==> src/rtl/display_scan_ctrl.sv <==
// Time-multiplexed scan controller for a 3-digit common-anode 7-segment display:
// blank gap, 16-level PWM, leading-zero suppression, decimal points, per-frame input snapshot.
module display_scan_ctrl #(
    parameter int SLOT_LOG2    = 14,
    parameter int BLANK_CYCLES = 200
) (
    input  logic       CLK,
    input  logic       RST,
    input  logic [3:0] units,
    input  logic [3:0] tens,
    input  logic [3:0] hundreds,
    input  logic [2:0] dp,
    input  logic       lz_en,
    input  logic [3:0] brightness,
    input  logic       blank,
    output logic [7:0] SEG,
    output logic [2:0] DIGIT,
    output logic       frame_strobe
);

    typedef enum logic [1:0] {
        ST_BLANK,
        ST_ON,
        ST_OFF
    } state_t;

    localparam logic [SLOT_LOG2-1:0] BLANK_END = SLOT_LOG2'(BLANK_CYCLES);

    logic [SLOT_LOG2-1:0] cnt;
    logic [1:0]           idx;
    state_t               state;
    state_t               state_next;

    logic [3:0] snap_units;
    logic [3:0] snap_tens;
    logic [3:0] snap_hundreds;
    logic [2:0] snap_dp;
    logic       snap_lz;

    logic [3:0] v_units;
    logic [3:0] v_tens;
    logic [3:0] v_hundreds;
    logic [2:0] v_dp;
    logic       v_lz;

    logic       frame_start;
    logic       in_blank;
    logic       in_window;
    logic [3:0] cur_digit;
    logic       cur_dp;
    logic [2:0] digit_on;
    logic       suppress;
    logic [7:0] seg_next;
    logic [2:0] digit_next;

    function automatic logic [6:0] glyph(input logic [3:0] v);
        case (v)
            4'd0:    glyph = 7'h40;
            4'd1:    glyph = 7'h79;
            4'd2:    glyph = 7'h24;
            4'd3:    glyph = 7'h30;
            4'd4:    glyph = 7'h19;
            4'd5:    glyph = 7'h12;
            4'd6:    glyph = 7'h02;
            4'd7:    glyph = 7'h78;
            4'd8:    glyph = 7'h00;
            4'd9:    glyph = 7'h10;
            default: glyph = 7'h3F;
        endcase
    endfunction

    assign frame_start = (cnt == '0) && (idx == 2'd0);
    assign in_blank    = (cnt < BLANK_END);
    assign in_window   = (cnt[SLOT_LOG2-1 -: 4] <= brightness);

    // The snapshot edge itself already sees the new inputs, so a zero-length blank gap stays coherent.
    assign v_units    = frame_start ? units    : snap_units;
    assign v_tens     = frame_start ? tens     : snap_tens;
    assign v_hundreds = frame_start ? hundreds : snap_hundreds;
    assign v_dp       = frame_start ? dp       : snap_dp;
    assign v_lz       = frame_start ? lz_en    : snap_lz;

    always_comb begin
        cur_digit = v_units;
        cur_dp    = v_dp[0];
        digit_on  = 3'b110;
        suppress  = 1'b0;
        case (idx)
            2'd1: begin
                cur_digit = v_tens;
                cur_dp    = v_dp[1];
                digit_on  = 3'b101;
                suppress  = v_lz && (v_hundreds == 4'd0) && (v_tens == 4'd0);
            end
            2'd2: begin
                cur_digit = v_hundreds;
                cur_dp    = v_dp[2];
                digit_on  = 3'b011;
                suppress  = v_lz && (v_hundreds == 4'd0);
            end
            default: begin
            end
        endcase
    end

    // Phase for the current count; brightness is live so ON and OFF may alternate mid-slot.
    always_comb begin
        state_next = state;
        case (state)
            ST_BLANK: if (!in_blank) state_next = in_window ? ST_ON : ST_OFF;
            ST_ON: begin
                if (in_blank)        state_next = ST_BLANK;
                else if (!in_window) state_next = ST_OFF;
            end
            ST_OFF: begin
                if (in_blank)       state_next = ST_BLANK;
                else if (in_window) state_next = ST_ON;
            end
            default: state_next = ST_BLANK;
        endcase

        seg_next   = 8'hFF;
        digit_next = 3'b111;
        if ((state_next == ST_ON) && !blank && !suppress) begin
            seg_next   = {~cur_dp, glyph(cur_digit)};
            digit_next = digit_on;
        end
    end

    always_ff @(posedge CLK or posedge RST) begin
        if (RST) begin
            cnt           <= '0;
            idx           <= 2'd0;
            state         <= ST_BLANK;
            SEG           <= 8'hFF;
            DIGIT         <= 3'b111;
            frame_strobe  <= 1'b0;
            snap_units    <= 4'd0;
            snap_tens     <= 4'd0;
            snap_hundreds <= 4'd0;
            snap_dp       <= 3'd0;
            snap_lz       <= 1'b0;
        end else begin
            cnt <= cnt + 1'b1;
            if (cnt == '1)
                idx <= (idx == 2'd2) ? 2'd0 : idx + 2'd1;
            state        <= state_next;
            SEG          <= seg_next;
            DIGIT        <= digit_next;
            frame_strobe <= frame_start;
            if (frame_start) begin
                snap_units    <= units;
                snap_tens     <= tens;
                snap_hundreds <= hundreds;
                snap_dp       <= dp;
                snap_lz       <= lz_en;
            end
        end
    end

endmodule
==> config.mk <==
export PLATFORM = ihp-sg13g2
export DESIGN_NAME = display_scan_ctrl
export DESIGN_NICKNAME = d
export VERILOG_FILES = /design/src/rtl/display_scan_ctrl.sv
export SDC_FILE = /design/constraint.sdc
export NUM_CORES = 1
export LEC_CHECK = 0
export ABC_AREA = 1
export BUFFER_PORTS_ARGS = -buffer_cell sg13g2_buf_1
export CAP_MARGIN = 20
export CORE_AREA = 18 18 148 151
export CTS_CLUSTER_SIZE = 8
export DETAILED_ROUTE_END_ITERATION = 10
export DIE_AREA = 0 0 166 169
export PLACE_DENSITY = 0.51
export REMOVE_ABC_BUFFERS = 1
export SLEW_MARGIN = 25
export SYNTH_ARGS = -nofsm -noshare
export SYNTH_HDL_FRONTEND = slang
export SYNTH_SLANG_ARGS = --single-unit
==> constraint.sdc <==
create_clock -name CLK -period 1.6 [get_ports CLK]
set_input_delay 0.24 -clock CLK [delete_from_list [all_inputs] [get_ports CLK]]
set_output_delay 0.24 -clock CLK [all_outputs]
set_load 0.005 [all_outputs]
**Word-level counts from Yosys, hierarchy flattened**

Memory sizes are Yosys's and may differ from the RTL's.
Index checks and enable logic that the tools add are counted.

- Memories kept: 1
- Input port bits: 23
- Bits in read-only memories: 112
- RAM bits: 0
- Bits in latches: 0
- Logic and storage cells: 54
- Flip-flop bits (word level): 46
- Output and inout port bits: 12

- Shift operators: 0
- Multipliers: 0
- Multiplexer cells: 19
- Bitwise operators: 1
- Eq/ne operators: 6
- $add $sub $neg: 2
- Div/mod/pow operators: 0
- $lt $le $gt $ge: 2
- Reductions and logical operators: 12

Memories:

| name | depth | width | read ports | clocked after Yosys merged registers in | wr ports | line | RTL |
|---|---|---|---|---|---|---|---|
| (no name shown) | 16 | 7 | 1 | 0 | 0 | 57 | `case (v)` |

Operator list:

| kind | count |
|---|---|
| 14-bit by 1-bit adder with 14-bit output (second input constant) | 1 |
| 14-bit equality test (second input constant) | 1 |
| 14-bit zero test | 1 |
| 14-bit by 8-bit < comparator with 1-bit output (second input constant) | 1 |
| 2-bit 2-to-1 mux | 7 |
| 4-bit 2-to-1 mux | 3 |
| 4-bit zero test | 2 |
| 8-bit 2-to-1 mux | 1 |
| 4-bit case mux with 2 select lines | 1 |
| 2-bit by 1-bit equality test with 1-bit output (second input constant) | 3 |
| 3-bit 2-to-1 mux | 2 |
| 2-bit case mux with 3 select lines | 1 |
| 3-bit case mux with 2 select lines | 1 |
| 1-bit logical AND | 5 |
| 2-bit equality test (second input constant) | 2 |
| 4-bit less-or-equal comparator | 1 |
| 2-bit zero test | 2 |
| 1-bit case mux with 2 select lines | 2 |
| 2-bit by 1-bit adder with 2-bit output (second input constant) | 1 |
| 1-bit zero test | 2 |
| 1-bit 2-to-1 mux | 1 |
| 1-bit NOT | 1 |

**Longest topological paths before layout**

Gate-level depths: netlist of the first run.

- Depth after elaboration: 10
- Gate-level depth with buffers: 15
- Gate-level depth less buffers: 15

**Least setup slack after synthesis of the first run**

No wires, ideal clock.

- Path type: reg-to-reg
- From: reg cnt[0]
- To: reg idx[0]
- Setup slack: 245 ps
- Library setup time: 128 ps
- Stages on the path, launching flop included: 15
- Data arrival time: 1228 ps
- Required time: 1472 ps
- Path buffers: 0
- Clock period less this slack: 1355 ps
- Path through: dfrbpq_1 nand2_2 nor2b_2 nand2_2 nor2b_2 nand2_2 nor2_2 nand2_1 nor2_1 nand2_2 nor2_2 nand2_1 nor2_2 nand2_2 o21ai_1

- Cells in the longest elaborated chain, start to end: 1

RTL lines:

| item | line | RTL |
|---|---|---|
| from (decl) | 29 | `logic [SLOT_LOG2-1:0] cnt;` |
| from (signal assigned) | 144 | `cnt <= cnt + 1'b1;` |
| 14-bit equality test | 145 | `if (cnt == '1)` |
| to (signal assigned) | 146 | `idx <= (idx == 2'd2) ? 2'd0 : idx + 2'd1;` |
| to (decl) | 30 | `logic [1:0] idx;` |

No other way between the ends.
A chain may end at the register's enable or synchronous reset.

**Worst setup path in the final report of the first run**

- From: reg idx[0]
- To: reg SEG[3]

- Elaborated cells between the ends (all ways): 18
- Classes of those cells: 2 x eq/ne; 7 x mux; 8 x reduce/logical; 1 x memory

RTL lines:

| item | line | RTL |
|---|---|---|
| 2-bit zero test (*) | 72 | `assign frame_start = (cnt == '0) && (idx == 2'd0);` |
| 1-bit logical AND (*) | 72 |  |
| 4-bit 2-to-1 mux (*) | - |  |
| named net v_tens[0] | 41 | `logic [3:0] v_tens;` |
| branches (longest 5 deep; another with memory 16 x 7 bit) | - |  |
| 8-bit 2-to-1 mux (*) | 124 | `if ((state_next == ST_ON) && !blank && !suppress) begin` |
| to (signal assigned) | 148 | `SEG <= seg_next;` |
| to (decl) | 16 | `output logic [7:0] SEG,` |

Mark *: on every way through the listed nets, which the timed path passes.

==> results of run 1 <==
[area by class of cell]
class | instances | area, um2 | share of cell area [%]
clock inverter | 2 | 10.9 | 0.216
sequential | 46 | 2280 | 45.0
inverter | 44 | 259 | 5.14
timing repair buffer | 82 | 738 | 14.6
clock buffer | 9 | 131 | 2.59
multi-input combinational | 169 | 1640 | 32.4
[stage by stage]
step | cell area (um2) | utilization [%] | cells
floorplan | 4060 | - | 259
global placement | 4500 | 27.0 | 315
detailed placement | 4500 | 27.0 | 315
CTS | 4640 | 27.9 | 326
global route | 5050 | 30.3 | 352
finish | 5050 | 30.3 | 352
[where the power goes]
part / total [mW] / internal (mW) / switching (mW)
logic: 0.0887 / 0.0379 / 0.0507
clock network: 0.458 / 0.210 / 0.247
registers: 1.55 / 1.55 / 0.00365
[cell families after synthesis]
group,after synthesis,synth area share [%]
and+or+nand+nor,138,28.7
buffers and inverters,48,7.11
DFF,46,54.8
AOI/OAI and AO/OA,16,3.79
xor gates and xnor gates,12,4.24
muxes,3,1.32
[worst max-delay path, cell delays in order, from the launching register on]
cell	delay [ns]
dfrbpq_2	0.20
nor2_2	0.08
nand2_2	0.06
nor3_2	0.13
nand2_2	0.08
buf_8	0.09
buf_1	0.08
buf_1	0.08
o21ai_1	0.14
nor2_1	0.07
nand2_1	0.05
nand2_1	0.06
nand2_2	0.05
nand3_1	0.12
buf_1	0.11
nor3_2	0.08
[placed cells by master, fill, tap and decap left out]
cell type / n
nand3b_1: 4
nand2b_1: 10
buf_1: 65
a21oi_1: 2
buf_2: 8
a22oi_1: 3
mux2_1: 3
xor2_1: 3
nor2_2: 12
and2_1: 4
nand2_1: 33
nor2b_1: 4
dfrbpq_1: 34
a21oi_2: 2
xnor2_1: 9
buf_8: 7
nor2_1: 21
dfrbpq_2: 12
inv_1: 41
inv_2: 4
nor3_1: 3
o21ai_1: 9
nor3_2: 2
nand2_2: 17
nand3_1: 25
buf_4: 11
inv_8: 1
nor2b_2: 3
[flip-flops by register name, indices dropped and copies added, names as in the netlist]
signal,flops
state,2
SEG,8
snap_tens,4
snap_units,4
snap_lz,1
snap_hundreds,4
cnt,14
frame_strobe,1
snap_dp,3
DIGIT,3
idx,2
[how the worst max path moves through the flow]
stage / start / to
floorplan: cnt[3] / SEG[3]
detailed placement: cnt[0] / idx[0]
global placement: cnt[0] / idx[1]
finish: idx[0] / SEG[3]
global route: idx[0] / SEG[3]
CTS: cnt[0] / idx[0]
[timing repair]
item                                   in CTS  in global routing
setup buffers                               0                 26
resized for setup                           0                 48
setup endpoints to repair                   0                 14
endpoints found under the hold margin       0                  0
[per-layer routing]
| layer | track usage, % | share of wire, % |
|---|---|---|
| Metal5 | 0 | 0 |
| Metal3 | 5.64 | 43 |
| Metal2 | 9.32 | 56 |
| Metal4 | 0 | 1.2 |
==> metrics, run 1 <==
status=finished with violations; violated checks=setup timing; total global routing overflow=0; total of hold buffers inserted after clock tree synthesis=0; final critical-path share of the clock period=101%; number of violations of the max-capacitance limit=0; die boundary width=166 um; share of layout cells above drive strength 1=22.4%; achievable frequency=622 MHz; cells taking the most area after synthesis=dfrbpq_1 55%, nand2_1 7.6%, nand3_1 5.5%; power density cells=415 mW/mm2; Detail Route Antenna Nets=0; r2r setup slk=-0.009 ns; Clk Latency, worst-skew pair=0.23 ns; # nets final=375; most frequent cells after synthesis=46 x dfrbpq_1, 43 x nand2_1, 41 x inv_1, 26 x nor2_1, 25 x nand3_1; number of placed I/O pins=35; Worst Clk Skew=0.00687 ns; kind of start point of the critical path=flop; number of well taps=0; final critical-path setup slack=-0.00880 ns; Core ar.=0.0167 mm2; setup TNS=-0.00880 ns; Port Buf Inserts=34; count of synthesis-stage warnings from yosys=1; number of global-route vias before repair=1840; DRC errors left=0; critical path type=flop to flop; global-route wire length before repair=11300 um; share of synthesized area occupied by flip-flops and latches=54.8%; shortest clock period the worst path allows after layout=1.61 ns; Initial DRC Count=112; cell depth of the worst flop-to-flop path=15; flop and latch count out of synthesis=46; Hold Crit Depth=3; main flop type after synthesis=dfrbpq_1; post-CTS clock slew at the launch and capture registers of the worst setup and hold paths=0.05 ns; die boundary height=169 um; kind of end point of the critical path=flop; signed area change from the synthesized netlist to the final layout=22.9%; TritonCTS clock tree=done; number of library cell types mapped by synthesis=24; worst min-delay path endpoint=snap_units[0]; GR Util All Layers=3.62%; antenna violations before repair=0; Worst Max-Slew Pin Slew=0.250 ns; number of slew-limit violations in the final report=0; worst reg2reg startpoint=idx[0]; Initial Utilization=24.7%; std cell rows=34; htree depth=3; required time of the critical path=1.70 ns; Critical Path Fanout Max=5; cells after synthesis=263; normalized max-slew margin=90.0%; worst flop-to-flop path endpoint=SEG[3]; Hold Crit Start=units[0]; leakage power of the design=742 nW; post-DP HPWL=5740 um; final weighted congestion of routability-driven global placement=0.477; drt first pass iters=4; data arrival time of the critical path=1.71 ns; Total Die Area=0.0281 mm2; clk buf depth=2; Final Hold Viols=0; Metal3 routed wirelength=3180 um; top-count cell post-synth=dfrbpq_1; hold slack final=0.182 ns; Metal2 WL=4200 um; post-place setup slack=0.0184 ns; post-detailed-routing wire length=7470 um; total Metal4 wirelength after detailed routing=89 um; fraction of post-synthesis cell area in the top cell type by area=54.8%; total inserted antenna cells=0; max-fanout violation count=0; clock sink total=46; final count of negative-setup-slack endpoints=1; wire length per cell after detailed routing=21.2 um; fill cell count=1145; Avg Cell Area, Syn=15.6 um2; total power of the final layout=2.10 mW; via density per instance=5.22; root buffer selected by CTS=buf_4; post-synth design cell area=0.00411 mm2; Yosys top cell by area=dfrbpq_1; Min-Delay Path Class=primary input to flop; detailed-route via count=1837; RSZ-0062 raised after global routing=true; worst voltage drop across the vdd grid=7.29 mV; number of buffers added by the clock tree synthesis step=9; largest net degree at the start of global routing=9
Note: power is estimated with default switching activity, not from simulation.
==> inputs of run 2 (changes only) <==
--- a/config.mk
+++ b/config.mk
@@ -8,11 +8,13 @@
 export ABC_AREA = 1
 export BUFFER_PORTS_ARGS = -buffer_cell sg13g2_buf_1
 export CAP_MARGIN = 20
+export CELL_PAD_IN_SITES_DETAIL_PLACEMENT = 0
+export CELL_PAD_IN_SITES_GLOBAL_PLACEMENT = 2
 export CORE_AREA = 18 18 148 151
 export CTS_CLUSTER_SIZE = 8
 export DETAILED_ROUTE_END_ITERATION = 10
 export DIE_AREA = 0 0 166 169
-export PLACE_DENSITY = 0.51
+export PLACE_DENSITY = 0.67
 export REMOVE_ABC_BUFFERS = 1
 export SLEW_MARGIN = 25
 export SYNTH_ARGS = -nofsm -noshare
==> metrics, run 2 (synthesized netlist as in run 1, its figures left out) <==
critical path type=flop to flop; max-fanout violation count=0 (unchanged); largest stage delay on the critical path=0.20 ns (about the same); final weighted congestion of routability-driven global placement=0.485 (+1.7%); kind of cell with the highest combined delay on the critical path=buffers and inverters; number of slew-limit violations in the final report=0 (unchanged); global-route wire length before repair=11800 um (+4.7%); Worst Max-Slew Pin Slew=0.270 ns (+0.0205 ns); shortest clock period the worst path allows after layout=1.66 ns (+0.0495 ns); total global routing overflow=0 (unchanged); largest register by flop count=cnt; core utilization of the finished layout=31.4% (+1.1 points); status=finished with violations; die boundary height=169 um (unchanged); share of layout cells above drive strength 1=21.3% (-1.2 points); area of combinational cells with multiple inputs=0.00166 mm2 (+1.2%); most frequent cells in the layout=95 x buf_1, 41 x inv_1, 36 x dfrbpq_1; Critical Path Fanout Max=3 (-2); post-CTS clock slew at the launch and capture registers of the worst setup and hold paths=0.04 ns (about the same); total inserted antenna cells=0 (unchanged); antenna violations before repair=0 (unchanged); Sequential Area=0.00227 mm2 (-0.16%); RSZ-0062 raised after global routing=true; kind of start point of the critical path=flop; Min-Delay Path Class=primary input to flop; required time of the critical path=1.72 ns (+0.02 ns); via density per instance=4.98 (-4.6%); detailed-route via count=1897 (+3.3%); wire length per cell after detailed routing=20.9 um (-1.7%); std cell rows=34 (unchanged); most frequent CP cell=buf_1; number of global-route vias before repair=1898 (+3.2%); number of well taps=0 (unchanged); leading cell type in the layout, fill and taps excluded=buf_1; # nets final=404 (+7.7%); GR Util All Layers=3.83% (+0.21 points); data arrival time of the critical path=1.78 ns (+0.07 ns); clk buf depth=2 (unchanged); power density cells=404 mW/mm2 (-2.7%); post-place setup slack=-0.0267 ns (-0.0451 ns); Slowest-stage cell, CP=dfrbpq_2; worst voltage drop across the vdd grid=8.84 mV (+21%); Core ar.=0.0167 mm2 (unchanged); kind of end point of the critical path=flop; normalized max-slew margin=89.2% (-0.82 points); leakage power of the design=725 nW (-2.4%); largest registers=cnt x14, SEG x8; root buffer selected by CTS=buf_4; Initial DRC Count=95 (-15%); Detail Route Antenna Nets=0 (unchanged); number of placed I/O pins=35 (unchanged); final critical-path share of the clock period=104% (+3.1 points); post-DP HPWL=5750 um (+0.20%); achievable frequency=603 MHz (-3.0%); number of buffers added by the clock tree synthesis step=9 (unchanged); Final Hold Viols=0 (unchanged); post-detailed-routing wire length=7950 um (+6.4%); clock sink total=46 (unchanged); Clk Latency, worst-skew pair=0.23 ns (about the same); final count of negative-setup-slack endpoints=1 (unchanged); htree depth=3 (unchanged); count of buffering cells on the critical path with inverters included=18 (+14); violated checks=setup timing; DRC errors left=0 (unchanged); total power of the final layout=2.12 mW (+0.85%); fill cell count=1163 (+1.6%); Total Die Area=0.0281 mm2 (unchanged); signed area change from the synthesized netlist to the final layout=27.4%; largest net degree at the start of global routing=9 (unchanged); drt first pass iters=4 (unchanged); max reg flops=14 (unchanged); die boundary width=166 um (unchanged); Port Buf Inserts=34 (unchanged); TritonCTS clock tree=done; ordered list of cells on the worst path=nor2_2 > buf_1 > buf_1 > buf_1 > buf_1 > buf_1 > buf_1 > buf_1 > buf_1 > buf_1 > buf_1 > buf_1 > buf_1 > buf_1 > buf_1 > buf_1 > buf_1 > buf_1 > buf_1 > nor2b_1; Worst Clk Skew=0.00420 ns (-0.00267 ns); number of violations of the max-capacitance limit=0 (unchanged); final critical-path setup slack=-0.0583 ns (-0.0495 ns); Initial Utilization=24.7% (unchanged)
run 2: cell count changes in the layout (fill, tap and decap cells not counted), moves of 3 or more:
cell,change
buf_8,-3
buf_1,+30
nor2_1,-5
nor2_2,+5
run 2: worst min-delay path, delay by kind of cell:
family        cells  cell delay (ns)
simple gates      2             0.11
buf+inv           1             0.05
run 2: layout make-up:
class	count	area share (%)
clock buffers	9	2.49
clock inverters	2	0.208
inverters	44	4.82
repair buffers	111	17.5
flip-flops and latches	46	43.4
multi-input cells	169	31.6
run 2: final timing paths:
check,from,to,slack (ns),depth (start not counted)
max,cnt[0],cnt[1],-0.06,20
min,units[0],snap_units[0],0.21,3
max reg2reg,cnt[0],cnt[1],-0.06,20
min reg2reg,cnt[0],cnt[0],0.26,1
max in group asynchronous,RST,snap_units[0],0.86,4
min in group asynchronous,RST,DIGIT[1],0.36,2
run 2: timing repair:
action	4_1_cts	5_1_grt
hold buffers	0	0
endpoints found under the setup margin	5	14
setup buffers	4	46
pin swaps	1	21
resized for setup	1	44
run 2: power by group:
group          total [mW]  internal (mW)  switching, mW
registers            1.55           1.55        0.00365
clock network       0.466          0.211          0.254
logic              0.0992         0.0444         0.0547
run 2: stage by stage:
stage / instances / hold WS [ns] / area, um2 / TNS (ns)
after floorplan: 259 / 0.259 / 4060 / -0.0804
after global placement: 321 / 0.270 / 4530 / -0.0227
after detailed placement: 321 / 0.277 / 4530 / -0.0267
after CTS: 336 / 0.187 / 4710 / 0
after global routing: 381 / 0.188 / 5240 / -0.745
final: 381 / 0.211 / 5240 / -0.0583
run 2: routing by layer:
metal / up-vias / wire [um] / global-route usage (%)
Metal5: - / 0 / 0
Metal2: 781 / 4230 / 9.27
Metal1: 1084 / - / -
Metal4: 0 / 267 / 0
Metal3: 32 / 3460 / 6.40
==> inputs of run 3 (changes only) <==
==> config.mk (replaced) <==
export PLATFORM = ihp-sg13g2
export DESIGN_NAME = display_scan_ctrl
export DESIGN_NICKNAME = d
export VERILOG_FILES = /design/src/rtl/display_scan_ctrl.sv
export SDC_FILE = /design/constraint.sdc
export NUM_CORES = 1
export LEC_CHECK = 0
export BUFFER_PORTS_ARGS = -buffer_cell sg13g2_buf_1
export CAP_MARGIN = 20
export CELL_PAD_IN_SITES_DETAIL_PLACEMENT = 0
export CELL_PAD_IN_SITES_GLOBAL_PLACEMENT = 2
export CORE_AREA = 18 18 151 154
export CTS_CLUSTER_SIZE = 8
export DETAILED_ROUTE_END_ITERATION = 10
export DIE_AREA = 0 0 169 172
export PLACE_DENSITY = 0.65
export REMOVE_ABC_BUFFERS = 1
export SLEW_MARGIN = 25
export SYNTH_ARGS = -nofsm -noshare
export SYNTH_HDL_FRONTEND = slang
export SYNTH_SLANG_ARGS = --single-unit
export TNS_END_PERCENT = 10
==> metrics, run 3 <==
worst voltage drop across the vdd grid=3.45 mV (-61%); final weighted congestion of routability-driven global placement=0.454 (-6.3%); # nets final=361 (-11%); main flop type after synthesis=dfrbpq_1; count of buffering cells on the critical path with inverters included=4 (-14); achievable frequency=639 MHz (+5.9%); number of well taps=0 (unchanged); core utilization of the finished layout=28.9% (-2.5 points); most frequent cells in the layout=86 x buf_1, 45 x dfrbpq_1, 25 x o21ai_1; signed area change from the synthesized netlist to the final layout=18.1%; Initial DRC Count=81 (-15%); Yosys top cell by area=dfrbpq_1; cells taking the most area after synthesis=dfrbpq_1 53%, mux2_1 7.2%, o21ai_1 5.3%; wire length per cell after detailed routing=22.8 um (+9.1%); number of global-route vias before repair=2077 (+9.4%); cell depth of the worst flop-to-flop path=11 (-45%); power density cells=414 mW/mm2 (+2.4%); simple-gate share of the synthesized area=19.7% (-9.0 points); largest stage delay on the critical path=0.20 ns (about the same); beginning of the critical path=cnt[2]; kind of cell with the highest combined delay on the critical path=simple AND/OR/NAND/NOR gates; number of library cell types mapped by synthesis=35 (+46%); root buffer selected by CTS=buf_4; Initial Utilization=24.5% (-0.20 points); htree depth=3 (unchanged); normalized max-slew margin=89.6% (+0.41 points); critical path type=flop to flop; final count of negative-setup-slack endpoints=0 (-1); Clk Latency, worst-skew pair=0.23 ns (about the same); required time of the critical path=1.71 ns (about the same); antenna violations before repair=0 (unchanged); crit path to=SEG[3]; kind of start point of the critical path=flop; number of slew-limit violations in the final report=0 (unchanged); number of logic stages on the critical path including buffering=11 (-45%); Worst Clk Skew=0.00425 ns (+0.0000492 ns); via density per instance=5.55 (+11%); worst reg2reg startpoint=cnt[2]; placed cell count=323 (+0.62%); Core ar.=0.0175 mm2 (+5.2%); largest register by flop count=cnt; kind of end point of the critical path=flop; total power of the final layout=2.10 mW (-0.90%); share of the synthesized netlist area taken by xor and xnor gates=4.40% (+0.16 points); total inserted antenna cells=0 (unchanged); max-fanout violation count=0 (unchanged); Avg Cell Area, Syn=17.8 um2 (+14%); grt Metal3 use=6.13% (-0.27 points); max reg flops=14 (unchanged); post-place setup slack=-0.0539 ns (-0.0272 ns); ordered list of cells on the worst path=or3_1 > or2_1 > buf_2 > buf_1 > o21ai_1 > nor2b_1 > nor3_1 > buf_2 > buf_1 > a221oi_1 > and4_1; shortest clock period the worst path allows after layout=1.57 ns (-0.0928 ns); final critical-path share of the clock period=97.8% (-5.8 points); leakage power of the design=788 nW (+8.7%); flop and latch count out of synthesis=46 (unchanged); die boundary width=169 um (+1.8%); synthesized-area fraction occupied by ao, oa, aoi and oai cells=10.9% (+7.1 points); Min-Delay Path Class=primary input to flop; Critical Path Fanout Max=8 (+5); Metal2 track demand over resource in global routing=10.0% (+0.78 points); number of placed I/O pins=35 (unchanged); GR Util All Layers=3.92% (+0.090 points); most frequent cells after synthesis=46 x dfrbpq_1, 25 x o21ai_1, 20 x inv_1, 17 x mux2_1, 16 x nor2_1; Detail Route Antenna Nets=0 (unchanged); leading cell type in the layout, fill and taps excluded=buf_1; RSZ-0062 raised after global routing=true; cells after synthesis=241 (-8.4%); detailed-route via count=1875 (-1.2%); count of synthesis-stage warnings from yosys=1 (unchanged); clk buf depth=2 (unchanged); post-CTS clock slew at the launch and capture registers of the worst setup and hold paths=0.04 ns (about the same); post-synth design cell area=0.00429 mm2 (+4.4%); data arrival time of the critical path=1.68 ns (-0.10 ns); DRC errors left=0 (unchanged); std cell rows=35 (+2.9%); Worst Max-Slew Pin Slew=0.260 ns (-0.0103 ns); dominant combinational cell family by area after synthesis=simple AND/OR/NAND/NOR gates; number of buffers added by the clock tree synthesis step=9 (unchanged); status=finished, final reports clean; TritonCTS clock tree=done; worst flop-to-flop path endpoint=SEG[3]; Final Hold Viols=0 (unchanged); top-count cell post-synth=dfrbpq_1; Total Die Area=0.0291 mm2 (+3.6%); largest net degree at the start of global routing=9 (unchanged); GRT busiest layer=Metal2; Slowest-stage cell, CP=dfrbpq_1; number of standard cells in the final layout excluding fillers=338 (-11%); r2r setup slk=0.03 ns (+0.09 ns); global-route wire length before repair=12600 um (+7.0%); share of layout cells above drive strength 1=9.47% (-12 points); fraction of post-synthesis cell area in the top cell type by area=52.5% (-2.3 points); proportion of synthesized area in mux cells=7.19% (+5.9 points); final critical-path setup slack=0.0345 ns (+0.0928 ns); clock sink total=46 (unchanged); number of violations of the max-capacitance limit=0 (unchanged); largest registers=cnt x14, SEG x8; die boundary height=172 um (+1.8%); global-route track usage on Metal4=0% (unchanged); post-DP HPWL=6360 um (+11%); share of synthesized area occupied by flip-flops and latches=52.5% (-2.3 points); total global routing overflow=0 (unchanged); post-detailed-routing wire length=7700 um (-3.2%); drt first pass iters=4 (unchanged); Port Buf Inserts=34 (unchanged)
run 3: changes by cell type in the layout (fill, tap and decap cells not counted), moves of 14 or more:
cell     delta
nand2_2    -16
inv_1      -19
mux2_1     +14
nor2_2     -14
nand2_1    -22
nand3_1    -19
o21ai_1    +16
run 3: layer usage:
| layer | vias to the layer above | routed length (um) |
|---|---|---|
| Metal5 | - | 0 |
| Metal4 | 0 | 34 |
| Metal3 | 7 | 3340 |
| Metal2 | 804 | 4320 |
| Metal1 | 1064 | - |
run 3: worst min-delay path by stage:
stage | to | from | slack (ns) | cells past startpoint
finish | snap_tens[1] | tens[1] | 0.18 | 3
global placement | cnt[5] | cnt[5] | 0.28 | 1
floorplan | cnt[5] | cnt[5] | 0.27 | 1
global route | snap_lz | lz_en | 0.16 | 3
CTS | snap_lz | lz_en | 0.16 | 3
detailed placement | cnt[5] | cnt[5] | 0.28 | 1
run 3: power breakdown:
group | total (mW) | internal, mW | switching, mW
registers | 1.56 | 1.55 | 0.00834
logic | 0.0943 | 0.0421 | 0.0522
clock network | 0.447 | 0.210 | 0.236
run 3: cell families (layout without fill, tap and decap cells):
kind of cell,count (synthesis),count (layout)
buffers and inverters,31,128
muxes,17,17
xor gates and xnor gates,13,13
and+or+nand+nor,87,87
DFF,46,46
AOI/OAI and AO/OA,47,47
run 3: timing repair:
action | in CTS | in global routing
pin swaps | 2 | 6
gates resized for setup | 1 | 7
hold buffers | 0 | 0
endpoints found under the setup margin | 5 | 19
setup buffers | 2 | 2
run 3: tightest hold or removal path, cell delays in order:
cell and delay, ns:
buf_1 0.05, nand2_1 0.04, o21ai_1 0.04
run 3: area by class of cell:
cell class,instances,area [um2]
Fill cell,1232,12500
Timing Repair Buffer,97,744
Inverter,20,109
Clock buffer,9,131
Multi-Input combinational cell,164,1820
Sequential cell,46,2260
Clock inverter,2,10.9
run 3: per-stage QoR:
step	TNS [ns]	hold WS, ns	instance area (um2)
4_1_cts	0	0.160	5030
5_1_grt	-0.486	0.164	5070
3_5_place_dp	-0.112	0.282	4880
3_3_place_gp	-0.0119	0.282	4880
6_report	0	0.180	5070
2_1_floorplan	-4.14	0.267	4170
